`src/rtl/serial_subtractor_pkg.sv`:
```
// serial_subtractor_pkg
// Shared types and limits for the bit-serial subtractor.
//   sub_state_t : controller states (IDLE, SHIFT, DONE), 2-bit encoding
//   MIN_WIDTH / MAX_WIDTH : supported operand width range
package serial_subtractor_pkg;

    typedef enum logic [1:0] {
        IDLE  = 2'd0,
        SHIFT = 2'd1,
        DONE  = 2'd2
    } sub_state_t;

    localparam int MIN_WIDTH = 2;
    localparam int MAX_WIDTH = 32;

endpackage

```
`src/rtl/serial_subtractor_full_subtractor.sv`:
```
// full_subtractor
// One-bit full subtractor computing a - b - bin, assembled from two
// half-subtractor stages and an OR, the same shape as the adder cells.
// Ports:
//   a    in  minuend bit
//   b    in  subtrahend bit
//   bin  in  borrow in
//   d    out difference bit
//   bout out borrow out
module full_subtractor (
    input  logic a,
    input  logic b,
    input  logic bin,
    output logic d,
    output logic bout
);

    logic d1;
    logic b1;
    logic b2;

    // first half subtractor: a - b
    assign d1 = a ^ b;
    assign b1 = ~a & b;

    // second half subtractor: (a - b) - bin
    assign d  = d1 ^ bin;
    assign b2 = ~d1 & bin;

    assign bout = b1 | b2;

endmodule

```
`src/rtl/serial_subtractor.sv`:
```
// serial_subtractor
// Bit-serial a - b, LSB first, one bit per clock through a single
// full_subtractor cell and a borrow flip-flop. Start/done handshake;
// results hold until the next operation completes.
// Parameters:
//   WIDTH     operand/result width, 2..32
// Ports:
//   clk       clock, rising edge
//   rst       synchronous reset, active-high
//   start     request pulse, honoured only in IDLE
//   a, b      operands, captured on the accepting edge
//   busy      high while not IDLE
//   done      one-cycle pulse when results become valid
//   diff      (a - b) mod 2^WIDTH
//   borrow    unsigned borrow (a < b)
//   overflow  signed overflow of a - b
module serial_subtractor
    import serial_subtractor_pkg::*;
#(
    parameter int WIDTH = 8
) (
    input  logic             clk,
    input  logic             rst,
    input  logic             start,
    input  logic [WIDTH-1:0] a,
    input  logic [WIDTH-1:0] b,
    output logic             busy,
    output logic             done,
    output logic [WIDTH-1:0] diff,
    output logic             borrow,
    output logic             overflow
);

    localparam int CW = $clog2(WIDTH);

    sub_state_t       state;
    sub_state_t       state_next;
    logic [WIDTH-1:0] a_sr;
    logic [WIDTH-1:0] b_sr;
    logic [WIDTH-1:0] res_sr;
    logic [WIDTH-1:0] res_next;
    logic [CW-1:0]    cnt;
    logic             bff;
    logic             a_msb;
    logic             b_msb;
    logic             d;
    logic             bout;
    logic             last_bit;

    full_subtractor u_fs (
        .a    (a_sr[0]),
        .b    (b_sr[0]),
        .bin  (bff),
        .d    (d),
        .bout (bout)
    );

    assign last_bit = (cnt == CW'(WIDTH - 1));
    // difference bits enter at the MSB so the LSB-first stream ends aligned
    assign res_next = {d, res_sr[WIDTH-1:1]};

    assign busy = (state != IDLE);
    assign done = (state == DONE);

    always_ff @(posedge clk) begin
        if (rst) begin
            state <= IDLE;
        end else begin
            state <= state_next;
        end
    end

    always_comb begin
        state_next = state;
        case (state)
            IDLE:    if (start)    state_next = SHIFT;
            SHIFT:   if (last_bit) state_next = DONE;
            DONE:    state_next = IDLE;
            default: state_next = IDLE;
        endcase
    end

    always_ff @(posedge clk) begin
        if (rst) begin
            a_sr     <= '0;
            b_sr     <= '0;
            res_sr   <= '0;
            cnt      <= '0;
            bff      <= 1'b0;
            a_msb    <= 1'b0;
            b_msb    <= 1'b0;
            diff     <= '0;
            borrow   <= 1'b0;
            overflow <= 1'b0;
        end else begin
            case (state)
                IDLE: begin
                    if (start) begin
                        a_sr  <= a;
                        b_sr  <= b;
                        // sign bits are shifted out of the operand registers,
                        // so keep copies for the overflow flag
                        a_msb <= a[WIDTH-1];
                        b_msb <= b[WIDTH-1];
                        bff   <= 1'b0;
                        cnt   <= '0;
                    end
                end
                SHIFT: begin
                    a_sr   <= a_sr >> 1;
                    b_sr   <= b_sr >> 1;
                    res_sr <= res_next;
                    bff    <= bout;
                    cnt    <= cnt + CW'(1);
                    if (last_bit) begin
                        diff     <= res_next;
                        borrow   <= bout;
                        // d is the result MSB on the last bit
                        overflow <= (a_msb != b_msb) && (d != a_msb);
                    end
                end
                default: ;
            endcase
        end
    end

endmodule

```
`config.mk`:
```
export PLATFORM = ihp-sg13g2
export DESIGN_NAME = serial_subtractor
export DESIGN_NICKNAME = d
export VERILOG_FILES = /design/src/rtl/serial_subtractor_pkg.sv /design/src/rtl/serial_subtractor_full_subtractor.sv /design/src/rtl/serial_subtractor.sv
export SDC_FILE = /design/constraint.sdc
export NUM_CORES = 1
export LEC_CHECK = 0
export ABC_AREA = 1
export BUFFER_PORTS_ARGS = -buffer_cell sg13g2_buf_2
export CAP_MARGIN = 0
export CORE_MARGIN = 24
export CORE_UTILIZATION = 50
export DETAILED_ROUTE_END_ITERATION = 10
export PLACE_DENSITY = 0.7
export SYNTH_ARGS = -nofsm -noshare
export SYNTH_HDL_FRONTEND = slang
export SYNTH_SLANG_ARGS = --single-unit
```
`constraint.sdc`:
```
create_clock -name clk -period 1 [get_ports clk]
set_clock_uncertainty 0.05 [all_clocks]
set_input_delay 0.15 -clock clk [delete_from_list [all_inputs] [get_ports clk]]
set_output_delay 0.15 -clock clk [all_outputs]
set_load 0.01 [all_outputs]
```
==> flow_metrics.tcl, run 1 <==
set metrics [dict create \
    power.switching_uw 565 \
    setup_viol 0 \
    p_int_uw 2810 \
    power_frac_seq_pct 69.6 \
    vias_per_cell 5.03 \
    rsz0062_at_grt "true" \
    cts_tree "built" \
    drv_fanout 0 \
    wl_metal4_um 38 \
    totalWireLength_um 6140 \
    crit_path_max_fanout 8 \
    drtAntennaViolNets 0 \
    hold_viol 0 \
    crit_start "state[1]" \
    regArea_mm2 0.00201 \
    synthCells 209 \
    wl_metal2_um 3480 \
    cpMostUsedCell "buf_8" \
    ys_seq_area_share_pct 57.2 \
    cts_max_path_buffers 2 \
    power_frac_comb_pct 8.8 \
    synth_ff_type "dfrbpq_1" \
    max_freq_ghz 1.06 \
    worst_pin_slew_ps 231 \
    final_cells 317 \
    crit_path_end "res_sr[3]" \
    clock_sinks 41 \
    dr.pass1.iters 4 \
    endpoint_kind "flop" \
    r2r_end "res_sr[3]" \
    htree_levels 3 \
    rr_startpoint "state[1]" \
    power.total_uw 3370 \
    grt_max_degree 9 \
    multiInputGateArea_mm2 0.00123 \
    nets 331 \
    vias 1593 \
    finalCriticalPeriod_ps 947 \
    antenna_cells 0 \
    antenna_found_initial 0 \
    hold_class "input port to flop" \
    nWellTaps 0 \
    slew_headroom_pct 90.8 \
    dp.cells 296 \
    r2r_cells 7 \
    ys_seq_elements 41 \
    fin_area_mm2 0.00453 \
    clkPwrFrac_pct 21.6 \
    worst_setup_path_start_kind "flop" \
    rows 21 \
    overflow 0 \
    grt_pass1_vias 1672 \
    synth.cell_area_mm2 0.00351 \
    post-route-period-util_pct 94.7 \
    cp.required_ps 1060 \
    grt.total_usage_pct 5.08 \
    portBuffers 30 \
    wl_metal3_um 2630 \
    fp.dieArea_mm2 0.0174 \
    synth_cell_types 23 \
    gp_congestion 0.508 \
    coreArea_mm2 0.00663 \
    die_height_um 132 \
    critPathKind "flop to flop" \
    power_leakage_uw 0.154 \
    irDropWorstVdd_mv 7.27 \
    drt_iter0_markers 77 \
    worstPathCellList "inv_4 -> nand2_2 -> buf_8 -> buf_8 -> buf_8 -> o21ai_1 -> a21oi_1" \
    drcViolationCount 0 \
    critical_path.slowest_cell "dfrbpq_2" \
    die_x_um 132 \
    placed_cell_area_mm2 0.00422 \
    clk_latency_ps 230 \
    setup-tns-final_ps 0 \
    cts.clk_slew.worst_paths_ps 50 \
    critical-path-max-stage-delay_ps 200 \
    max_cap_viol_count 0 \
    syn_to_final_growth_pct 29.2 \
    hpwl_um 4830 \
    drive_above_1_share_pct 22.4 \
    reg2reg_slack_ps 50 \
    cp.arrival_ps 1010 \
    cts_buffers 9 \
    postSynthAreaPerCell_um2 16.8 \
    nFillCells 344 \
    grt_pass1_wl_um 9860 \
    ys_warn_count 1 \
    initial_core_util_pct 52.9 \
    top_level_ports 31 \
    swShare_pct 16.8 \
    wl_per_cell_um 19.4 \
    clockRootBuffer "buf_4" \
    status "complete, no violations" \
    pwr_density_cell_mw_per_mm2 743 \
    drv_slew 0 \
]
==> cell families (layout without fill, tap and decap cells) <==
family | after synthesis | after routing | synth area share [%]
other | 1 | 41 | 0.207
XOR/XNOR | 2 | 2 | 0.827
AO/OA/AOI/OAI | 75 | 75 | 19.9
buffers and inverters | 33 | 101 | 7.96
flip-flops | 41 | 41 | 57.2
AND/OR/NAND/NOR | 57 | 57 | 13.9
==> Yosys cell counts, types with 3 or more instances <==
cell	n	area, um^2
nor2b_1	18	163
buf_2	7	63.5
o21ai_1	34	308
dfrbpq_1	41	2010
nand2_1	16	116
inv_1	17	92.5
nand3_1	13	118
nor2_1	4	29.0
a21oi_1	38	345
nand2_2	3	32.7
==> cell type report <==
| class | instances | area share (%) |
|---|---|---|
| clock buffers | 9 | 2.88 |
| flip-flops and latches | 41 | 44.3 |
| tie cells | 41 | 6.56 |
| multi-input cells | 134 | 27.1 |
| repair buffers | 64 | 15.1 |
| inverters | 21 | 3.16 |
| clock inverters | 7 | 0.840 |
==> per-layer routing <==
layer,vias to the layer above,global-route usage (%),share of wire (%)
Metal1,906,-,-
Metal2,673,12.7,57
Metal3,14,8.11,43
Metal4,0,0,0.62
Metal5,-,0,0
==> metrics by stage <==
stage | setup WS, ps | hold WS [ps] | utilization [%]
finish | 52.6 | 74.4 | 68.4
global route | -7.98 | 56.7 | 68.4
CTS | 11.2 | 66.7 | 66.3
detailed placement | 0.797 | 224 | 63.7
global placement | 49.6 | 226 | 63.7
floorplan | 122 | 153 | -
==> cell usage in the layout, fill, tap and decap left out, types with 3 or more instances in the layout <==
master,instances
inv_1,24
nor2b_2,3
nor2_1,4
o21ai_1,34
buf_8,8
inv_4,3
nor2b_1,15
tiehi,41
nand2_2,3
nand3_1,13
nand2_1,16
a21oi_1,37
buf_2,37
buf_4,12
buf_1,16
dfrbpq_1,40
==> power groups by stage <==
stage,registers (uW),logic [uW],clock network (uW)
2_1_floorplan,2360,179,0
3_3_place_gp,2370,258,0
3_5_place_dp,2370,264,0
4_1_cts,2340,267,742
5_1_grt,2350,332,821
6_report,2340,297,729
==> worst min-delay path by stage <==
stage / startpoint / end / depth (start not counted)
floorplan: rst / bff / 1
global placement: cnt[2] / cnt[2] / 2
detailed placement: cnt[2] / cnt[2] / 2
CTS: b[4] / b_sr[4] / 3
global route: a[1] / a_sr[1] / 3
finish: a[1] / a_sr[1] / 3
==> state kept, by name, indices dropped and copies added, names as in the netlist <==
| signal | cells |
|---|---|
| res_sr | 7 |
| state | 2 |
| b_sr | 8 |
| overflow | 1 |
| bff | 1 |
| cnt | 3 |
| diff | 8 |
| a_msb | 1 |
| borrow | 1 |
| a_sr | 8 |
| b_msb | 1 |
==> worst max-delay path, delay by kind of cell (launching register included) <==
family	cells	cell delay, ps
simple gates	1	120
buf+inv	4	300
flops	1	200
compound gates	2	150
==> what timing repair did <==
item | in CTS | in global routing
setup buffers | 0 | 5
gates cloned | 0 | 0
hold buffers | 0 | 0
setup endpoints to repair | 3 | 23
endpoints found under the hold margin | 0 | 0
resized for setup | 2 | 21
pin swaps | 0 | 5
Power figures use the tool's default switching activity.
==> inputs of run 2 (changes only) <==
--- a/config.mk
+++ b/config.mk
@@ -8,10 +8,11 @@
 export ABC_AREA = 1
 export BUFFER_PORTS_ARGS = -buffer_cell sg13g2_buf_2
 export CAP_MARGIN = 0
-export CORE_MARGIN = 24
-export CORE_UTILIZATION = 50
+export CORE_MARGIN = 18
+export CORE_UTILIZATION = 33
 export DETAILED_ROUTE_END_ITERATION = 10
-export PLACE_DENSITY = 0.7
+export PLACE_DENSITY = 0.49
+export RECOVER_POWER = 50
 export SYNTH_ARGS = -nofsm -noshare
 export SYNTH_HDL_FRONTEND = slang
 export SYNTH_SLANG_ARGS = --single-unit
==> flow_metrics.tcl, run 2 (same netlist as run 1, synthesis figures left out) <==
set metrics [dict create \
    setup_viol 0 \
    die_x_um 139 \
    rr_startpoint "state[1]" \
    wl_per_cell_um 19.6 \
    totalWireLength_um 6140 \
    fin_util_pct 42.3 \
    placed_cell_area_mm2 0.00416 \
    drive_above_1_share_pct 19.2 \
    crit_start "state[1]" \
    syn_to_final_growth_pct 26.4 \
    antenna_found_initial 0 \
    hpwl_um 4600 \
    rows 27 \
    critPathKind "flop to flop" \
    reg_top3 "a_sr: 8 flops, b_sr: 8 flops, diff: 8 flops" \
    cts.clk_slew.worst_paths_ps 50 \
    power.total_uw 3360 \
    portBuffers 30 \
    drv_slew 0 \
    hold_viol 0 \
    post-route-period-util_pct 97.1 \
    overflow 0 \
    finalCriticalPeriod_ps 971 \
    cp.required_ps 1050 \
    clkPwrFrac_pct 22.1 \
    endpoint_kind "flop" \
    cts_max_path_buffers 2 \
    nets 327 \
    cp.arrival_ps 1020 \
    layout_common_cells "41 x tiehi, 40 x dfrbpq_1, 38 x a21oi_1, 34 x o21ai_1, 28 x buf_2" \
    grt_use_metal2_pct 11.7 \
    grtUsagemetal4_pct 0 \
    coreArea_mm2 0.0105 \
    nWellTaps 0 \
    power.switching_uw 573 \
    power_frac_seq_pct 69.6 \
    use_metal3_pct 7.24 \
    vias_per_cell 5.01 \
    rsz0062_at_grt "true" \
    top_level_ports 31 \
    worst_setup_path_start_kind "flop" \
    hp-start "b[7]" \
    clock_sinks 41 \
    grt.total_usage_pct 4.60 \
    status "complete, no violations" \
    clockRootBuffer "buf_4" \
    cts_tree "built" \
    irDropWorstVdd_mv 6.57 \
    slew_headroom_pct 89.9 \
    die_height_um 139 \
    dr.pass1.iters 4 \
    grt_max_degree 9 \
    fin_area_mm2 0.00444 \
    initial_core_util_pct 33.5 \
    worst_pin_slew_ps 254 \
    setup-tns-final_ps 0 \
    grt-busiest-layer "Metal2" \
    power_frac_comb_pct 8.3 \
    drcViolationCount 0 \
    final_common_cell "tiehi" \
    max_cap_viol_count 0 \
    pwr_density_cell_mw_per_mm2 758 \
    fp.dieArea_mm2 0.0194 \
    drt_iter0_markers 39 \
    swShare_pct 17.0 \
    hold_class "input port to flop" \
    power_leakage_uw 0.391 \
    crit_path_max_fanout 7 \
    cts_buffers 9 \
    max_freq_ghz 1.03 \
    antenna_cells 0 \
    drv_fanout 0 \
    p_int_uw 2790 \
    vias 1568 \
    drtAntennaViolNets 0 \
    grt_pass1_wl_um 9620 \
    grt_pass1_vias 1603 \
    holdWs_ps 53.6 \
    clk_latency_ps 230 \
    gp_congestion 0.466 \
    htree_levels 3 \
]
[run 2: layout make-up]
class	count	area, um^2
multi-input cells	134	1230
inverters	21	143
flip-flops and latches	41	2010
repair buffers	60	588
tie cells	41	298
clock inverters	7	38.1
clock buffers	9	131
fillers	679	6050
[run 2: path summary, 6_finish.rpt]
| kind | end | slack, ps | cells after the start |
|---|---|---|---|
| setup reg to reg | diff[7] | 30 | 8 |
| setup / recovery | diff[7] | 30 | 8 |
| hold reg to reg | cnt[2] | 240 | 2 |
| hold / removal | b_msb | 50 | 3 |
[run 2: what timing repair did]
| item | in CTS | in global routing |
|---|---|---|
| pin swaps | 0 | 3 |
| resized for setup | 2 | 14 |
| setup buffers | 1 | 5 |
| hold buffers | 0 | 0 |
| setup endpoints to repair | 5 | 25 |
[run 2: metrics by stage]
stage | cells | worst slack (ps)
final | 313 | 28.8
after detailed placement | 291 | -3.71
after floorplan | 249 | 122
after global placement | 291 | 22.0
after global routing | 313 | -37.8
after CTS | 308 | 2.59
[run 2: worst max-delay path, stage by stage (launching register included)]
cell,delay (ps)
dfrbpq_2,190
inv_4,40
nand2_2,70
buf_8,100
inv_8,30
nand2_2,70
nor2_2,100
inv_4,60
o21ai_1,110
[run 2: routing by layer]
| metal | wire length (um) | up-vias | part of all wire (%) |
|---|---|---|---|
| Metal3 | 2760 | 13 | 45 |
| Metal2 | 3350 | 660 | 55 |
| Metal5 | 0 | - | 0 |
| Metal1 | - | 895 | - |
| Metal4 | 31 | 0 | 0.51 |
[run 2: power by group through the flow]
stage          logic (uW)  clock network [uW]  registers [uW]
4_1_cts               264                 778            2340
3_5_place_dp          256                   0            2370
6_report              279                 744            2340
2_1_floorplan         179                   0            2360
5_1_grt               316                 845            2340
3_3_place_gp          256                   0            2370
==> inputs of run 3 (changes only) <==
--- a/config.mk
+++ b/config.mk
@@ -16,3 +16,4 @@
 export SYNTH_ARGS = -nofsm -noshare
 export SYNTH_HDL_FRONTEND = slang
 export SYNTH_SLANG_ARGS = --single-unit
+export TNS_END_PERCENT = 100
==> constraint.sdc (replaced) <==
create_clock -name clk -period 1.2 [get_ports clk]
set_clock_uncertainty 0.05 [all_clocks]
set_input_delay 0.18 -clock clk [delete_from_list [all_inputs] [get_ports clk]]
set_output_delay 0.18 -clock clk [all_outputs]
set_load 0.01 [all_outputs]
==> flow_metrics.tcl, run 3 (same netlist as run 1, synthesis figures left out) <==
set metrics [dict create \
    worst_pin_slew_ps 237 \
    cp.arrival_ps 1110 \
    worst_setup_path_start_kind "flop" \
    post-cts-setup-buffer-count 0 \
    clock_sinks 41 \
    cts_max_path_buffers 2 \
    antenna_found_initial 0 \
    drtAntennaViolNets 0 \
    antenna_cells 0 \
    htree_levels 3 \
    die_height_um 139 \
    endpoint_kind "flop" \
    critPathKind "flop to flop" \
    drt_iter0_markers 47 \
    slew_headroom_pct 90.5 \
    finalCriticalPeriod_ps 1060 \
    hold_viol 0 \
    regArea_mm2 0.00201 \
    layout_common_cells "41 x dfrbpq_1, 41 x tiehi, 38 x a21oi_1, 34 x o21ai_1, 27 x inv_1" \
    clk_latency_ps 230 \
    hold_class "input port to flop" \
    crit_path_max_fanout 8 \
    initial_core_util_pct 33.5 \
    nets 317 \
    grt_pass1_vias 1619 \
    die_x_um 139 \
    overflow 0 \
    dr.pass1.iters 4 \
    status "complete, no violations" \
    cts_tree "built" \
    cts_buffers 9 \
    gp_congestion 0.472 \
    fin_util_pct 40.3 \
    wl_per_cell_um 19.6 \
    rsz0062_at_grt "false" \
    coreArea_mm2 0.0105 \
    ctsResizeCount 0 \
    clockRootBuffer "buf_4" \
    nWellTaps 0 \
    grt_pass1_wl_um 9520 \
    hpwl_um 4590 \
    vias_per_cell 5.06 \
    top_level_ports 31 \
    drive_above_1_share_pct 12.9 \
    reg_top3 "a_sr: 8 flops, b_sr: 8 flops, diff: 8 flops" \
    hold_buffers 0 \
    power_leakage_uw 0.403 \
    grt_max_degree 9 \
    max_freq_ghz 0.945 \
    max_cap_viol_count 0 \
    pwr_density_cell_mw_per_mm2 659 \
    nFillCells 681 \
    holdWs_ps 70.9 \
    drv_fanout 0 \
    drv_slew 0 \
    syn_to_final_growth_pct 20.3 \
    vias 1534 \
    setup-tns-final_ps 0 \
    post-route-period-util_pct 88.2 \
    grt.total_usage_pct 4.45 \
    setup_viol 0 \
    rows 27 \
    irDropWorstVdd_mv 5.03 \
    cp.required_ps 1250 \
    fp.dieArea_mm2 0.0194 \
    multiInputGateArea_mm2 0.00121 \
    cts.clk_slew.worst_paths_ps 50 \
    drcViolationCount 0 \
    portBuffers 30 \
    totalWireLength_um 5930 \
]
-- run 3: cell types whose count changed in the layout (fill, tap and decap cells not counted), moves of 3 or more --
cell / change
inv_4: -3
inv_1: +3
buf_8: -4
buf_4: -5
buf_1: +3
buf_2: -4
-- run 3: stage by stage --
step | area, um^2 | instances | worst slack (ps) | power [uW]
finish | 4220 | 303 | 141 | 2780
global route | 4220 | 303 | 22.7 | 2910
CTS | 4250 | 303 | 85.8 | 2810
detailed placement | 4090 | 287 | 102 | 2180
global placement | 4090 | 287 | 148 | 2180
floorplan | 3800 | 249 | 322 | 2120
-- run 3: power by group --
part	switching (uW)	internal, uW
Clock	333	293
Combinational	120	83.8
Sequential	25.4	1930
-- run 3: area by class of cell --
type / instances / share of cell area [%]
clock buffer: 9 / 3.09
clock inverter: 7 / 0.902
multi-input combinational: 134 / 28.7
timing repair buffer: 50 / 9.63
tie: 41 / 7.05
inverter: 21 / 3.01
sequential: 41 / 47.6
-- run 3: layer usage --
| layer | routed length [um] | track usage [%] |
|---|---|---|
| Metal5 | 0 | 0 |
| Metal3 | 2780 | 7.38 |
| Metal4 | 63 | 0 |
| Metal2 | 3090 | 10.9 |
-- run 3: path summary, 6_finish.rpt --
| path | startpoint | endpoint | slack (ps) | depth (start not counted) |
|---|---|---|---|---|
| worst max-delay path | state[0] | a_sr[1] | 140 | 6 |
| worst min-delay path | rst | bff | 70 | 2 |
| worst min register to register | cnt[2] | cnt[2] | 240 | 2 |
| worst max register to register | state[0] | a_sr[1] | 140 | 6 |
-- run 3: worst max-delay path, stage by stage, from the launching register on --
cell,delay (ps)
dfrbpq_1,240
nand2_2,150
buf_2,150
buf_1,140
nor2b_1,80
a21oi_1,40
a21oi_1,80
